File: src/rtl/led_blink_pkg.sv
// Shared types for the LED blink controller: channel mode encoding and the
// LED value a channel presents immediately after it is (re)configured.
package led_blink_pkg;

  typedef enum logic [1:0] {
    MODE_OFF   = 2'd0,
    MODE_ON    = 2'd1,
    MODE_BLINK = 2'd2,
    MODE_PWM   = 2'd3
  } mode_t;

  localparam int unsigned CH_W = 5;

  // All counters restart at zero on a write, so the first LED value is
  // known from mode and duty alone (PWM: phase 0 < duty).
  function automatic logic led_on_write(mode_t m, logic duty_nz);
    return (m == MODE_ON) || ((m == MODE_PWM) && duty_nz);
  endfunction

endpackage

File: src/rtl/led_blink_ctrl_if.sv
// Configuration write port of the LED blink controller.
interface led_blink_ctrl_if #(
  parameter int unsigned CNT_W = 16,
  parameter int unsigned PWM_W = 8
);
  import led_blink_pkg::*;

  logic             cfg_valid;
  logic             cfg_ready;
  logic [CH_W-1:0]  cfg_ch;
  mode_t            cfg_mode;
  logic [CNT_W-1:0] cfg_period;
  logic [PWM_W-1:0] cfg_duty;
  logic             cfg_err;

  modport master (
    output cfg_valid, cfg_ch, cfg_mode, cfg_period, cfg_duty,
    input  cfg_ready, cfg_err
  );

  modport slave (
    input  cfg_valid, cfg_ch, cfg_mode, cfg_period, cfg_duty,
    output cfg_ready, cfg_err
  );

endinterface

File: src/rtl/led_blink_chan.sv
// One LED channel: stored mode/period/duty, blink counter, PWM phase and
// the registered LED bit. A write overrides any tick arriving on the same edge.
module led_blink_chan
  import led_blink_pkg::*;
#(
  parameter int unsigned CNT_W = 16,
  parameter int unsigned PWM_W = 8
) (
  input  logic             clk,
  input  logic             rst,
  input  logic             i_tick,
  input  logic             i_wr,
  input  mode_t            i_mode,
  input  logic [CNT_W-1:0] i_period,
  input  logic [PWM_W-1:0] i_duty,
  output logic             o_led
);

  mode_t            r_mode;
  logic [CNT_W-1:0] r_period;
  logic [PWM_W-1:0] r_duty;
  logic [CNT_W-1:0] r_cnt;
  logic [PWM_W-1:0] r_phase;
  logic             r_led;

  logic [CNT_W-1:0] w_last;
  logic [CNT_W-1:0] w_cnt_nxt;
  logic [PWM_W-1:0] w_phase_nxt;
  logic             w_led_nxt;

  // Period 0 is treated as period 1: toggle on every tick.
  assign w_last = (r_period == '0) ? '0 : r_period - CNT_W'(1);

  always_comb begin
    w_cnt_nxt   = r_cnt;
    w_phase_nxt = r_phase;
    w_led_nxt   = r_led;
    unique case (r_mode)
      MODE_OFF: w_led_nxt = 1'b0;
      MODE_ON:  w_led_nxt = 1'b1;
      MODE_BLINK: begin
        if (i_tick) begin
          if (r_cnt == w_last) begin
            w_cnt_nxt = '0;
            w_led_nxt = ~r_led;
          end else begin
            w_cnt_nxt = r_cnt + CNT_W'(1);
          end
        end
      end
      MODE_PWM: begin
        if (i_tick) w_phase_nxt = r_phase + PWM_W'(1);
        w_led_nxt = (w_phase_nxt < r_duty);
      end
      default: w_led_nxt = 1'b0;
    endcase
  end

  always_ff @(posedge clk) begin
    if (rst) begin
      r_mode   <= MODE_OFF;
      r_period <= '0;
      r_duty   <= '0;
      r_cnt    <= '0;
      r_phase  <= '0;
      r_led    <= 1'b0;
    end else if (i_wr) begin
      r_mode   <= i_mode;
      r_period <= i_period;
      r_duty   <= i_duty;
      r_cnt    <= '0;
      r_phase  <= '0;
      r_led    <= led_on_write(i_mode, i_duty != '0);
    end else begin
      r_cnt    <= w_cnt_nxt;
      r_phase  <= w_phase_nxt;
      r_led    <= w_led_nxt;
    end
  end

  assign o_led = r_led;

endmodule

File: src/rtl/led_blink_ctrl.sv
// LED blink controller top: free-running prescaler tick, configuration
// decode with out-of-range error pulse, and N_LED independent channels.
module led_blink_ctrl
  import led_blink_pkg::*;
#(
  parameter int unsigned N_LED    = 4,
  parameter int unsigned CNT_W    = 16,
  parameter int unsigned PWM_W    = 8,
  parameter int unsigned PRESCALE = 100000
) (
  input  logic             clk,
  input  logic             rst,
  led_blink_ctrl_if.slave  cfg,
  output logic [N_LED-1:0] led
);

  localparam int unsigned        PRESC_W    = (PRESCALE > 1) ? $clog2(PRESCALE) : 1;
  localparam logic [PRESC_W-1:0] PRESC_LAST = PRESC_W'(PRESCALE - 1);

  logic [PRESC_W-1:0] r_presc;
  logic               r_err;
  logic               w_tick;
  logic               w_accept;
  logic               w_ch_ok;

  assign w_tick = (r_presc == PRESC_LAST);

  always_ff @(posedge clk) begin
    if (rst)         r_presc <= '0;
    else if (w_tick) r_presc <= '0;
    else             r_presc <= r_presc + PRESC_W'(1);
  end

  assign cfg.cfg_ready = ~rst;
  assign w_accept      = cfg.cfg_valid & cfg.cfg_ready;
  // Extra bit so N_LED = 32 still compares correctly against a 5-bit index.
  assign w_ch_ok       = ({1'b0, cfg.cfg_ch} < 6'(N_LED));

  always_ff @(posedge clk) begin
    if (rst) r_err <= 1'b0;
    else     r_err <= w_accept & ~w_ch_ok;
  end

  assign cfg.cfg_err = r_err;

  for (genvar g = 0; g < N_LED; g++) begin : g_chan
    logic w_wr;
    logic w_led;

    assign w_wr = w_accept && w_ch_ok && (cfg.cfg_ch == CH_W'(g));

    led_blink_chan #(
      .CNT_W (CNT_W),
      .PWM_W (PWM_W)
    ) u_chan (
      .clk      (clk),
      .rst      (rst),
      .i_tick   (w_tick),
      .i_wr     (w_wr),
      .i_mode   (cfg.cfg_mode),
      .i_period (cfg.cfg_period),
      .i_duty   (cfg.cfg_duty),
      .o_led    (w_led)
    );

    assign led[g] = w_led;
  end

endmodule

File: src/flat_wrapper.sv
// flat-port wrapper written by rule: the top's interface ports become plain ports
module led_blink_ctrl_flat import led_blink_pkg::*;
#(
  parameter int unsigned N_LED    = 4,
  parameter int unsigned CNT_W    = 16,
  parameter int unsigned PWM_W    = 8,
  parameter int unsigned PRESCALE = 100000
)
  (clk, rst, led, cfg_cfg_valid, cfg_cfg_ch, cfg_cfg_mode, cfg_cfg_period, cfg_cfg_duty, cfg_cfg_ready, cfg_cfg_err);
  led_blink_ctrl_if #(.CNT_W(CNT_W), .PWM_W(PWM_W)) cfg_i ();
  input  logic clk;
  input  logic rst;
  output logic [N_LED-1:0] led;
  input wire logic [$bits(cfg_i.cfg_valid)-1:0] cfg_cfg_valid;
  input wire logic [$bits(cfg_i.cfg_ch)-1:0] cfg_cfg_ch;
  input wire logic [$bits(cfg_i.cfg_mode)-1:0] cfg_cfg_mode;
  input wire logic [$bits(cfg_i.cfg_period)-1:0] cfg_cfg_period;
  input wire logic [$bits(cfg_i.cfg_duty)-1:0] cfg_cfg_duty;
  output wire logic [$bits(cfg_i.cfg_ready)-1:0] cfg_cfg_ready;
  output wire logic [$bits(cfg_i.cfg_err)-1:0] cfg_cfg_err;
  assign cfg_i.cfg_valid = cfg_cfg_valid;
  assign cfg_i.cfg_ch = cfg_cfg_ch;
  assign cfg_i.cfg_mode = cfg_cfg_mode;
  assign cfg_i.cfg_period = cfg_cfg_period;
  assign cfg_i.cfg_duty = cfg_cfg_duty;
  assign cfg_cfg_ready = cfg_i.cfg_ready;
  assign cfg_cfg_err = cfg_i.cfg_err;
  led_blink_ctrl #(.N_LED(N_LED), .CNT_W(CNT_W), .PWM_W(PWM_W), .PRESCALE(PRESCALE)) u_core (.clk(clk), .rst(rst), .cfg(cfg_i), .led(led));
endmodule
File: config.mk
export PLATFORM = ihp-sg13g2
export DESIGN_NAME = led_blink_ctrl_flat
export DESIGN_NICKNAME = d
export VERILOG_FILES = /design/src/rtl/led_blink_pkg.sv /design/src/rtl/led_blink_ctrl_if.sv /design/src/rtl/led_blink_chan.sv /design/src/rtl/led_blink_ctrl.sv /design/src/flat_wrapper.sv
export SDC_FILE = /design/constraint.sdc
export NUM_CORES = 1
export LEC_CHECK = 0
export BUFFER_PORTS_ARGS = -buffer_cell sg13g2_buf_2
export CORE_MARGIN = 25
export CORE_UTILIZATION = 50
export DETAILED_ROUTE_END_ITERATION = 7
export PLACE_DENSITY = 0.67
export SYNTH_ARGS = -nofsm -noshare
export SYNTH_HDL_FRONTEND = slang
export SYNTH_SLANG_ARGS = --single-unit
File: constraint.sdc
create_clock -name clk -period 2.68 [get_ports clk]
set_input_delay 0.268 -clock clk [delete_from_list [all_inputs] [get_ports clk]]
set_output_delay 0.268 -clock clk [all_outputs]
set_load 0.02 [all_outputs]
## Word level (Yosys, flattened, before mapping)

Index checks and enable logic that the tools add are counted.

| word-level totals | value |
|---|---|
| bits in registers | 222 |
| logic and storage cells | 144 |

| operators by class | value |
|---|---|
| add/subtract/negate cells | 13 |
| magnitude comparators | 5 |
| equality and inequality tests | 30 |
| multiplexer cells | 32 |
| bitwise logic cells | 8 |
| reductions and logical operators | 30 |

Operators by type and width:

| kind | number |
|---|---|
| $mux W16 | 8 |
| $add A16 B1 Y16 const B | 4 |
| $eq A16 B16 Y1 | 4 |
| $logic_not A16 Y1 | 4 |
| $mux W8 | 8 |
| $sub A16 B1 Y16 const B | 4 |
| $add A8 B1 Y8 const B | 4 |
| $lt A8 B8 Y1 | 4 |
| $eq A2 B2 Y1 const B | 9 |
| $add A17 B1 Y17 const B | 1 |
| $eq A17 B17 Y1 const B | 1 |
| $pmux W1 S4 | 4 |
| $reduce_and A2 Y1 | 8 |
| $ne A3 B3 Y1 const B | 5 |
| $mux W1 | 12 |
| $eq A2 B1 Y1 const B | 5 |
| $eq A5 B2 Y1 const B | 2 |
| $reduce_or A2 Y1 | 5 |
| $ne A3 B2 Y1 const B | 3 |
| $logic_not A2 Y1 | 4 |
| $reduce_bool A8 Y1 | 1 |
| $logic_and A1 B1 Y1 | 6 |
| $not A1 Y1 | 6 |
| $eq A5 B1 Y1 const B | 1 |
| other kinds (4) | 5 |

## Depth between registers and ports, before layout

Gate-level depths: netlist of run 1.

| depth | value |
|---|---|
| word-level depth | 7 |
| depth in mapped cells | 16 |

## Cells and area by module

From an unflattened synthesis of run 1, not the netlist that was laid out.

| unflattened totals | value |
|---|---|
| cells, all modules | 1923 |
| area total of the unflattened synthesis | 27855.7 um^2 |

Modules (own cells, without submodules):

| module | instances | cells an instance | area an instance (um^2) | sequential area each (um^2) |
|---|---|---|---|---|
| led_blink_chan at u_core.g_chan[0].u_chan ... | 3 | 454 | 6517.1 | 2498.4 |
| led_blink_chan at u_core.g_chan[2].u_chan | 1 | 455 | 6568.0 | 2498.4 |
| led_blink_ctrl | 1 | 106 | 1736.4 | 881.8 |

## Least setup slack after synthesis of run 1

OpenSTA, ideal clock, no wires.

| timing | value |
|---|---|
| kind | register to register |
| start | register u_core.r_presc[0] |
| end | register u_core.g_chan[1].u_chan.r_cnt[15] |
| library setup time | 0.121 ns |
| arrival time | 1.876 ns |
| path slack | 0.683 ns |
| cell stages (with the launch flop) | 17 |
| path buffers | 6 |
| clock period less this slack | 1.997 ns |
| cell sequence | dfrbpq_1 > buf_8 > and4_1 > buf_2 > and3_1 > buf_4 > and4_1 > and2_1 > buf_2 > nand4_1 > buf_2 > nor3_1 > and3_1 > buf_2 > nand3_1 > xor2_1 > nor2_1 |

| on the way | value |
|---|---|
| longest elaborated chain between the ends | 2 |

Ends and longest elaborated chain:

| item | line | RTL |
|---|---|---|
| from (decl) | led_blink_ctrl.sv:20 | `logic [PRESC_W-1:0] r_presc;` |
| from (signal assigned) | led_blink_ctrl.sv:31 | `else r_presc <= r_presc + PRESC_W'(1);` |
| $eq A17 B17 Y1 | led_blink_ctrl.sv:26 | `assign w_tick = (r_presc == PRESC_LAST);` |
| $reduce_and A2 Y1 (no source line) | n/a |  |
| to (signal assigned) | led_blink_chan.sv:75 | `r_cnt <= w_cnt_nxt;` |
| to (decl) | led_blink_chan.sv:22 | `logic [CNT_W-1:0] r_cnt;` |

No other way between the ends.
A chain may end at the register's enable or synchronous reset.

## Final worst setup path of run 1

| timing | value |
|---|---|
| start | register u_core.r_presc[0] |
| end | register u_core.g_chan[1].u_chan.r_led |

| on the way | value |
|---|---|
| longest elaborated chain between the ends | 6 |
| elaborated cells on any way between the ends | 8 |

Ends and longest elaborated chain:

| item | line | RTL |
|---|---|---|
| $eq A17 B17 Y1 * | led_blink_ctrl.sv:26 |  |
| $mux W8 | led_blink_chan.sv:52 | `if (i_tick) w_phase_nxt = r_phase + PWM_W'(1);` |
| $mux W8 | led_blink_chan.sv:38 | `unique case (r_mode)` |
| $lt A8 B8 Y1 | led_blink_chan.sv:53 | `w_led_nxt = (w_phase_nxt < r_duty);` |
| $pmux W1 S4 | led_blink_chan.sv:38 |  |
| $mux W1 | led_blink_chan.sv:67 | `end else if (i_wr) begin` |
| to (signal assigned) | led_blink_chan.sv:73 | `r_led <= led_on_write(i_mode, i_duty != '0);` |
| to (signal assigned) | led_blink_chan.sv:77 | `r_led <= w_led_nxt;` |
| to (decl) | led_blink_chan.sv:24 | `logic r_led;` |

Mark *: on every way between the ends. The rest lies on a longest branch, timed or not. The select of a mux whose other input is x is not followed.

==> impl_metrics.py, run 1 <==
metrics = {
    "drt": {
        "num_vias": 12654,
        "wire_per_inst_um": 24.0,
        "drcViolationCount": 0,
        "first_pass_iters": 5,
        "wirelength_um": 50400,
        "ant_nets": 0,
        "metal2_length_um": 26300,
        "drt-initial-drc-count": 894,
        "viasPerCell": 6.03,
        "metal3_wirelength_um": 22000,
        "route.metal4.wl_um": 2090,
    },
    "min_path": {
        "holdPathEnd": "u_core.cfg.cfg_err$_SDFF_PP0_",
        "hold_depth": 3,
        "hp-start": "cfg_cfg_valid",
        "hold_path_class": "input port to flop",
    },
    "floorplanning": {
        "core_um2": 54000,
        "die-area_um2": 81300,
        "num_rows": 61,
        "taps": 0,
        "die_x_um": 285,
        "initial_utilization_pct": 51.1,
        "io_pins": 40,
        "die_h_um": 285,
    },
    "pwr": {
        "p_int_w": 0.00623,
        "p_total_w": 0.00737,
        "power_frac_seq_pct": 61.1,
        "p_clk_share_pct": 35.3,
        "pwr-share-comb_pct": 3.5,
        "vdd_ir_drop_max_v": 0.00797,
        "p_leak_nw": 1660,
        "p_sw_w": 0.00115,
        "p_sw_share_pct": 15.5,
        "p_per_area_nw_per_um2": 253,
    },
    "timing": {
        "tightest_slew_ns": 0.481,
        "period_share_pct": 91.8,
        "skew_ns": 0.00975,
        "fin_crit_ns": 2.46,
        "fmax_mhz": 406,
        "setup_violations": 0,
        "hold_ws_ns": 0.131,
        "tns_ns": 0,
        "slew_headroom_pct": 80.8,
        "rsz0062_at_grt": "false",
        "hold_viol_final": 0,
        "drv_fanout": 0,
        "final_max_slew_viol_count": 0,
    },
    "yosys": {
        "synth_flop_cell": "dfrbpq_1",
        "netlist_area_um2": 27600,
        "ys_warn_count": 1,
        "yosysSeqAreaShare_pct": 39.4,
        "yosysTopAreaCell": "dfrbpq_1",
        "synth_compound_area_share_pct": 11.1,
        "synth_top_area_share_pct": 39.4,
        "yosys-mux-area-fraction_pct": 1.19,
        "yosys.area_share.simple_pct": 29.0,
        "synthCells": 2006,
        "ys_seq_elements": 222,
        "avgSynthCellArea_um2": 13.8,
        "synth_cell_types": 38,
        "synth_comb_area_leader": "simple AND/OR/NAND/NOR gates",
        "synth_xor_area_share_pct": 8.93,
        "yosys-top-cells-area": "dfrbpq_1 (39%), nand2_1 (8.2%), buf_1 (6.1%), xnor2_1 (5.5%), a21oi_1 (5.5%)",
    },
    "cells_and_area": {
        "syn_to_final_growth_pct": 5.71,
        "stdcell_count": 2098,
        "n_antenna_cell": 0,
        "fin_nets": 2133,
        "layout-drive-gt1-share_pct": 5.20,
    },
    "clock_tree": {
        "clock-root-buffer": "buf_8",
        "cts_buffers": 33,
        "clk_pin_slew_worst_paths_ns": 0.03,
        "clkLatencyLatePin_ns": 0.31,
        "htree_levels": 2,
        "holdBufCountCts": 0,
        "cts_sinks": 222,
        "cts_tree": "built",
        "cts_buffer_depth": 3,
    },
    "critical_path": {
        "path_cells": "and4_1 > nand3_1 > buf_2 > nor3_1 > xnor2_1 > nor2_1 > a221oi_1 > nor2_1 > nand4_1 > nand4_1 > a221oi_1",
        "start_kind": "flop",
        "reg2reg_depth": 11,
        "critPathMaxFanout": 7,
        "r2r-end": "u_core.g_chan[1].u_chan.o_led$_SDFFE_PP0P_",
        "cpPeakStageDelay_ns": 0.41,
        "r2r_start": "u_core.r_presc[0]$_SDFF_PP0_",
        "cp.arrival_ns": 2.62,
        "critPathKind": "flop to flop",
        "r2r_setup_slack_ns": 0.22,
        "cp.required_ns": 2.84,
        "critical-path-slowest-cell": "nor3_1",
        "endpoint_kind": "flop",
    },
    "global_route": {
        "grt_pass1_wl_um": 80500,
        "grt-ovfl-total": 0,
        "grt_pass1_vias": 12473,
        "grt_max_degree": 9,
        "grt_usage_pct": 8.14,
        "antenna_found_initial": 0,
    },
    "placement": {
        "place_congestion": 0.487,
        "port_buffers": 39,
        "detailed_place_hpwl_um": 39200,
        "dp_cells": 2058,
    },
    "flow_run": {
        "cap_viol_max_count": 0,
    },
    "status": {
        "outcome": "complete, no violations",
    },
}
[flip-flops by register name, indices dropped and copies added, names as in the netlist]
signal                         count
u_core.g_chan.u_chan.r_phase      32
u_core.r_presc                    17
u_core.g_chan.u_chan.r_period     64
u_core.g_chan.u_chan.r_cnt        64
u_core.g_chan.u_chan.r_duty       32
u_core.g_chan.u_chan.o_led         4
u_core.g_chan.u_chan.r_mode        8
u_core.cfg.cfg_err                 1
[worst max-delay path by stage]
stage | start | slack (ns) | to | cells past startpoint
6_report | u_core.r_presc[0]$_SDFF_PP0_ | 0.22 | u_core.g_chan[1].u_chan.o_led$_SDFFE_PP0P_ | 11
5_1_grt | u_core.r_presc[0]$_SDFF_PP0_ | 0.01 | u_core.g_chan[1].u_chan.o_led$_SDFFE_PP0P_ | 11
4_1_cts | u_core.r_presc[0]$_SDFF_PP0_ | 0.21 | u_core.g_chan[1].u_chan.o_led$_SDFFE_PP0P_ | 11
3_5_place_dp | u_core.r_presc[0]$_SDFF_PP0_ | 0.22 | u_core.g_chan[1].u_chan.o_led$_SDFFE_PP0P_ | 11
3_3_place_gp | u_core.g_chan[2].u_chan.r_period[1]$_SDFFE_PP0P_ | 0.31 | u_core.g_chan[2].u_chan.r_cnt[15]$_SDFFE_PP0P_ | 12
2_1_floorplan | u_core.r_presc[0]$_SDFF_PP0_ | 0.68 | u_core.g_chan[1].u_chan.r_cnt[15]$_SDFFE_PP0P_ | 16
[critical path: cells and delay by family (launching register included)]
kind | cells | cell delay, ns
buffers and inverters | 1 | 0.22
flip-flops | 1 | 0.22
AO/OA/AOI/OAI | 2 | 0.31
XOR/XNOR | 1 | 0.24
AND/OR/NAND/NOR | 7 | 1.30
[cell families after synthesis]
group | Yosys count
xor gates and xnor gates | 170
AOI/OAI and AO/OA | 314
muxes | 17
other | 1
buffers and inverters | 369
DFF | 222
and+or+nand+nor | 913
[per-layer routing]
layer | global-route usage, % | up-vias | share of wire [%]
Metal1 | - | 6673 | -
Metal5 | 0 | - | 0
Metal3 | 12.9 | 287 | 44
Metal2 | 20.4 | 5694 | 52
Metal4 | 0 | 0 | 4.2
[power groups by stage]
stage	combinational (W)	clock (W)	sequential [W]
2_1_floorplan	0.000187	0	0.00454
3_3_place_gp	0.000252	0	0.00455
3_5_place_dp	0.000254	0	0.00455
4_1_cts	0.000255	0.00263	0.00451
5_1_grt	0.000293	0.00276	0.00451
6_report	0.000261	0.00260	0.00451
[Yosys cell counts (16+ instances only)]
cell type,count
a21oi_1,167
a221oi_1,26
a22oi_1,17
and2_1,37
and3_1,17
buf_1,234
buf_2,45
buf_4,16
dfrbpq_1,222
inv_1,69
mux2_1,16
nand2_1,311
nand2b_1,28
nand3_1,58
nand3b_1,16
nand4_1,39
nor2_1,188
nor2b_1,41
nor3_1,53
nor4_1,30
o21ai_1,94
or2_1,25
or3_1,16
xnor2_1,105
xor2_1,65
[timing repair]
action,4_1_cts,5_1_grt
setup buffers,0,6
setup endpoints to repair,0,8
resized for setup,0,0
[layout make-up]
cell class	count	area (µm²)
clock buffers	33	1390
clock inverters	1	7.26
fillers	3088	24800
inverters	69	376
multi-input cells	1414	13900
flip-flops and latches	222	10900
tie cells	222	1610
repair buffers	137	1080
[per-stage QoR]
stage          instance area, µm²  setup WS (ns)  util, %
6_report                    29200          0.220     54.1
5_1_grt                     29200         0.0147     54.1
4_1_cts                     29200          0.211     54.0
3_5_place_dp                27800          0.224     51.4
3_3_place_gp                27800          0.305     51.4
2_1_floorplan               29200          0.683        -
[layout by cell type, fill, tap and decap left out, drive strengths merged]
cell,Yosys,layout
or3,16,16
a221oi,26,26
and2,37,37
and3,18,18
o21ai,94,94
a21oi,168,168
nor2,199,199
nand3b,16,16
mux4,1,1
nand4,39,39
nor4,40,40
nand2b,28,28
mux2,16,16
nand3,58,58
or4,11,11
or2,25,25
inv,69,70
dfrbpq,222,222
nor3,58,58
nand2,312,312
tiehi,1,222
a22oi,17,17
nor2b,41,41
buf,300,170
and4,15,15
a21o,9,9
xor2,65,65
xnor2,105,105
Power figures use the tool's default switching activity.
==> run 2, diff against run 1 <==
Settings changed: ABC_AREA set to 1, PLACE_DENSITY 0.67 to 0.68.
==> impl_metrics.py, run 2 <==
metrics = {
    "status": {
        "outcome": "complete, no violations",
    },
    "pwr": {
        "p_leak_nw": 1330,
        "vdd_ir_drop_max_v": 0.00884,
        "p_per_area_nw_per_um2": 276,
    },
    "critical_path": {
        "critPathKind": "flop to flop",
        "r2r_start": "u_core.g_chan[2].u_chan.r_period[0]$_SDFFE_PP0P_",
        "critPathTopFamily": "simple AND/OR/NAND/NOR gates",
        "critPathMaxFanout": 8,
        "reg2reg_depth": 17,
        "path_buf_inv": 2,
        "path_cells": "nor3_2 > nand3_1 > nor3_2 > nand3_1 > nor3_2 > nand2b_2 > buf_1 > nand2_1 > xnor2_1 > nand2_1 > nor2_1 > nand2_2 > nor2_2 > nand3_1 > nor2_2 > buf_1 > nor3_1",
        "critical-path-slowest-cell": "nand3_1",
        "endpoint_kind": "flop",
        "r2r-end": "u_core.g_chan[2].u_chan.r_cnt[13]$_SDFFE_PP0P_",
        "start_kind": "flop",
        "cp.required_ns": 2.87,
        "cp.arrival_ns": 2.65,
        "cpPeakStageDelay_ns": 0.22,
        "r2r_setup_slack_ns": 0.21,
    },
    "clock_tree": {
        "cts_sinks": 222,
        "htree_levels": 2,
        "clkLatencyLatePin_ns": 0.31,
        "clock-root-buffer": "buf_8",
        "cts_buffers": 33,
        "cts_tree": "built",
        "clk_pin_slew_worst_paths_ns": 0.03,
        "cts_buffer_depth": 3,
        "holdBufCountCts": 0,
    },
    "cells_and_area": {
        "final_core_util_pct": 58.0,
        "stdcell_count": 2036,
        "layout-drive-gt1-share_pct": 6.14,
        "final_cell_mix": "nand2_1 (315), dfrbpq_1 (222), tiehi (222)",
        "syn_to_final_growth_pct": 14.5,
        "largestRegisters": "u_core.g_chan.u_chan.r_cnt (64), u_core.g_chan.u_chan.r_period (64)",
        "final_common_cell": "nand2_1",
        "fin_nets": 2071,
        "n_antenna_cell": 0,
    },
    "timing": {
        "tns_ns": 0,
        "slew_headroom_pct": 85.4,
        "fin_crit_ns": 2.47,
        "skew_ns": 0.00662,
        "tightest_slew_ns": 0.366,
        "hold_ws_ns": 0.140,
        "fmax_mhz": 405,
        "rsz0062_at_grt": "false",
        "setup_violations": 0,
        "final_max_slew_viol_count": 0,
        "hold_viol_final": 0,
        "period_share_pct": 92.1,
        "drv_fanout": 0,
    },
    "flow_run": {
        "cap_viol_max_count": 0,
    },
    "global_route": {
        "grt_usage_pct": 7.83,
        "antenna_found_initial": 0,
        "grt_pass1_wl_um": 69500,
        "grt-ovfl-total": 0,
        "grt_max_degree": 9,
        "grt_pass1_vias": 11209,
    },
    "yosys": {
        "yosysTopAreaCell": "dfrbpq_1",
        "synth_cell_types": 31,
        "yosys-top-cells-area": "dfrbpq_1 (46%), nand2_1 (9.7%), a21oi_1 (7.1%), o21ai_1 (6.1%), xnor2_1 (5.6%)",
        "avgSynthCellArea_um2": 13.8,
        "synth_top_area_share_pct": 45.9,
        "synth_flop_cell": "dfrbpq_1",
        "synth_most_common_cell": "nand2_1",
        "synth.top_cells.by_count": "nand2_1 (317), dfrbpq_1 (222), inv_1 (205), a21oi_1 (186), o21ai_1 (159)",
        "ys_seq_elements": 222,
        "ys_warn_count": 1,
        "synthCells": 1719,
        "yosysSeqAreaShare_pct": 45.9,
        "netlist_area_um2": 23700,
    },
    "drt": {
        "ant_nets": 0,
        "drt-initial-drc-count": 552,
        "wirelength_um": 43300,
        "first_pass_iters": 4,
        "num_vias": 11275,
        "viasPerCell": 5.54,
        "wire_per_inst_um": 21.3,
        "drcViolationCount": 0,
    },
    "floorplanning": {
        "num_rows": 57,
        "io_pins": 40,
        "die-area_um2": 71600,
        "core_um2": 46700,
        "taps": 0,
        "initial_utilization_pct": 50.7,
        "die_x_um": 268,
        "die_h_um": 268,
    },
    "placement": {
        "place_congestion": 0.446,
        "detailed_place_hpwl_um": 34300,
        "port_buffers": 39,
        "dp_cells": 1993,
    },
    "min_path": {
        "holdPathEnd": "u_core.r_presc[3]$_SDFF_PP0_",
        "hold_path_class": "input port to flop",
        "hold_depth": 2,
        "hp-start": "rst",
    },
}
run 2: metrics by stage:
stage	setup WS, ns	total power (W)	instance area, µm²
after floorplan	0.584	0.00484	25300
after global routing	0.00355	0.00769	27100
after global placement	0.198	0.00492	25700
final	0.213	0.00750	27100
after CTS	0.0954	0.00752	27100
after detailed placement	0.117	0.00493	25700
run 2: power breakdown:
group,internal [W],switching [W]
Combinational,0.000125,0.000263
Clock,0.00165,0.000947
Sequential,0.00451,0.00000695
run 2: final cells by class:
cell class | instances | area (µm²)
Multi-Input combinational cell | 1215 | 11000
Inverter | 206 | 1130
Sequential cell | 222 | 10900
Clock inverter | 1 | 7.26
Fill cell | 2622 | 19600
Timing Repair Buffer | 137 | 1090
Clock buffer | 33 | 1390
Tie cell | 222 | 1610
run 2: what timing repair did:
| action | 4_1_cts | 5_1_grt |
|---|---|---|
| endpoints found under the setup margin | 0 | 51 |
| resized for setup | 0 | 3 |
| setup buffers | 0 | 9 |
run 2: worst register-to-register path, stage delays in order, from the launching register on:
cell,delay [ns]
dfrbpq_1,0.21
nor3_2,0.17
nand3_1,0.22
nor3_2,0.17
nand3_1,0.18
nor3_2,0.17
nand2b_2,0.13
buf_1,0.13
nand2_1,0.06
xnor2_1,0.09
nand2_1,0.06
nor2_1,0.09
nand2_2,0.07
nor2_2,0.06
nand3_1,0.12
nor2_2,0.13
buf_1,0.21
nor3_1,0.07
run 2: kinds of logic (layout without fill, tap and decap cells):
logic type	count (synthesis)	in the layout	synth area share (%)
buffers and inverters	281	377	7.51
AND/OR/NAND/NOR	754	754	26.3
flip-flops	222	222	45.9
AO/OA/AOI/OAI	353	353	13.6
XOR/XNOR	108	108	6.62
other	1	222	0.0306
run 2: worst max-delay path by stage:
stage,start,to,slack [ns],depth (start not counted)
3_5_place_dp,u_core.g_chan[2].u_chan.r_period[1]$_SDFFE_PP0P_,u_core.g_chan[2].u_chan.r_cnt[13]$_SDFFE_PP0P_,0.12,17
2_1_floorplan,u_core.g_chan[2].u_chan.r_period[0]$_SDFFE_PP0P_,u_core.g_chan[2].u_chan.r_cnt[10]$_SDFFE_PP0P_,0.58,19
6_report,u_core.g_chan[2].u_chan.r_period[0]$_SDFFE_PP0P_,u_core.g_chan[2].u_chan.r_cnt[13]$_SDFFE_PP0P_,0.21,17
4_1_cts,u_core.g_chan[2].u_chan.r_period[1]$_SDFFE_PP0P_,u_core.g_chan[2].u_chan.r_cnt[13]$_SDFFE_PP0P_,0.1,17
3_3_place_gp,u_core.g_chan[0].u_chan.r_period[0]$_SDFFE_PP0P_,u_core.g_chan[0].u_chan.r_cnt[15]$_SDFFE_PP0P_,0.20,18
5_1_grt,u_core.g_chan[2].u_chan.r_period[0]$_SDFFE_PP0P_,u_core.g_chan[2].u_chan.r_cnt[15]$_SDFFE_PP0P_,0.004,17
run 2: routing by layer:
metal	vias up	global-route usage (%)	routed length (µm)
Metal5	-	0	0
Metal4	0	0	863
Metal3	161	12.5	18900
Metal2	4952	19.5	23600
Metal1	6162	-	-
==> run 3, diff against run 2 <==
Settings changed: ABC_AREA 1 to not set, CTS_CLUSTER_DIAMETER set to 100, PLACE_DENSITY 0.68 to 0.67.
==> impl_metrics.py, run 3 (synthesis results as in run 1) <==
metrics = {
    "clock_tree": {
        "cts_buffer_depth": 3,
        "cts_buffers": 33,
        "clkLatencyLatePin_ns": 0.31,
        "holdBufCountCts": 0,
        "cts_tree": "built",
        "clock-root-buffer": "buf_8",
        "clk_pin_slew_worst_paths_ns": 0.03,
        "htree_levels": 2,
        "cts_sinks": 222,
    },
    "critical_path": {
        "critPathMaxFanout": 7,
        "cp.arrival_ns": 2.58,
        "endpoint_kind": "flop",
        "path_cells": "and4_1 > nand3_1 > buf_2 > nor3_1 > xnor2_1 > nor2_1 > a221oi_1 > nor2_1 > nand4_1 > nand4_1 > a221oi_1",
        "cp.required_ns": 2.84,
        "critPathKind": "flop to flop",
        "start_kind": "flop",
        "critical-path-slowest-cell": "nor3_1",
        "cpPeakStageDelay_ns": 0.41,
    },
    "drt": {
        "ant_nets": 0,
        "wire_per_inst_um": 23.9,
        "first_pass_iters": 5,
        "wirelength_um": 50300,
        "metal2_length_um": 26100,
        "metal3_wirelength_um": 21900,
        "drcViolationCount": 0,
        "num_vias": 12630,
        "drt-initial-drc-count": 839,
        "route.metal4.wl_um": 2220,
        "viasPerCell": 6.02,
    },
    "timing": {
        "fmax_mhz": 413,
        "rsz0062_at_grt": "false",
        "tns_ns": 0,
        "tightest_slew_ns": 0.473,
        "hold_viol_final": 0,
        "slew_headroom_pct": 81.2,
        "final_max_slew_viol_count": 0,
        "skew_ns": 0.00942,
        "period_share_pct": 90.4,
        "drv_fanout": 0,
        "setup_violations": 0,
        "fin_crit_ns": 2.42,
    },
    "pwr": {
        "vdd_ir_drop_max_v": 0.00816,
        "p_leak_nw": 1660,
        "p_int_w": 0.00623,
        "pwr-share-comb_pct": 3.5,
        "p_per_area_nw_per_um2": 253,
        "p_sw_share_pct": 15.5,
        "p_clk_share_pct": 35.3,
        "p_sw_w": 0.00115,
        "power_frac_seq_pct": 61.1,
    },
    "cells_and_area": {
        "syn_to_final_growth_pct": 5.72,
        "n_antenna_cell": 0,
        "layout-drive-gt1-share_pct": 5.15,
        "largestRegisters": "u_core.g_chan.u_chan.r_cnt (64), u_core.g_chan.u_chan.r_period (64)",
        "stdcell_count": 2099,
        "final_common_cell": "nand2_1",
        "fin_nets": 2133,
        "final_core_util_pct": 54.1,
        "final_cell_mix": "nand2_1 (311), dfrbpq_1 (222), tiehi (222)",
    },
    "global_route": {
        "grt_usage_pct": 8.13,
        "grt_pass1_vias": 12457,
        "grt_pass1_wl_um": 80400,
        "grt_max_degree": 9,
        "antenna_found_initial": 0,
        "grt-ovfl-total": 0,
    },
    "status": {
        "outcome": "complete, no violations",
    },
    "floorplanning": {
        "taps": 0,
        "die_h_um": 285,
        "die_x_um": 285,
        "io_pins": 40,
        "initial_utilization_pct": 51.1,
        "die-area_um2": 81300,
        "num_rows": 61,
        "core_um2": 54000,
    },
    "placement": {
        "dp_cells": 2058,
        "port_buffers": 39,
        "detailed_place_hpwl_um": 39200,
        "place_congestion": 0.487,
    },
    "min_path": {
        "hold_path_class": "input port to flop",
    },
    "flow_run": {
        "cap_viol_max_count": 0,
    },
}
-- run 3: critical path, delay by kind of cell, from the launching register on --
kind                   cells  cell delay [ns]
buffers and inverters      1             0.21
AO/OA/AOI/OAI              2             0.31
flip-flops                 1             0.22
XOR/XNOR                   1             0.24
AND/OR/NAND/NOR            7             1.29
-- run 3: timing repair --
item | in CTS | in global routing
setup buffers | 0 | 6
hold endpoints to repair | 0 | 0
resized for setup | 0 | 0
setup endpoints to repair | 0 | 8
-- run 3: path summary, 6_finish.rpt --
check / to / start / cells after the start / slack [ns]
worst max-delay path: u_core.g_chan[1].u_chan.o_led$_SDFFE_PP0P_ / u_core.r_presc[0]$_SDFF_PP0_ / 11 / 0.26
worst min-delay path: u_core.cfg.cfg_err$_SDFF_PP0_ / cfg_cfg_valid / 3 / 0.13
worst max register to register: u_core.g_chan[1].u_chan.o_led$_SDFFE_PP0P_ / u_core.r_presc[0]$_SDFF_PP0_ / 11 / 0.26
worst min register to register: u_core.g_chan[3].u_chan.r_duty[7]$_SDFFE_PP0P_ / u_core.g_chan[3].u_chan.r_duty[7]$_SDFFE_PP0P_ / 2 / 0.30
-- run 3: layer usage --
layer	share of wire, %	global-route usage, %	up-vias
Metal1	-	-	6672
Metal2	52	20.4	5655
Metal3	44	12.9	301
Metal4	4.4	0	2
Metal5	0.0060	0	-
-- run 3: layout make-up --
class                   count  area [µm²]
tie cells                 222        1610
clock buffers              33        1390
flip-flops and latches    222       10900
multi-input cells        1414       13900
inverters                  69         376
repair buffers            137        1080
fillers                  3090       24800
clock inverters             2        10.9
-- run 3: metrics by stage --
step / instance area [µm²] / total power (W) / setup WS (ns) / hold WS, ns
after floorplan: 29200 / 0.00473 / 0.683 / 0.273
after detailed placement: 27800 / 0.00480 / 0.224 / 0.294
after global routing: 29200 / 0.00756 / 0.0101 / 0.126
after global placement: 27800 / 0.00480 / 0.305 / 0.289
final: 29200 / 0.00738 / 0.258 / 0.134
after CTS: 29200 / 0.00740 / 0.209 / 0.109
-- run 3: power groups by stage --
stage	clock network, W	registers [W]	logic [W]
CTS	0.00263	0.00451	0.000255
floorplan	0	0.00454	0.000187
detailed placement	0	0.00455	0.000254
global route	0.00276	0.00451	0.000293
global placement	0	0.00455	0.000252
finish	0.00261	0.00451	0.000261
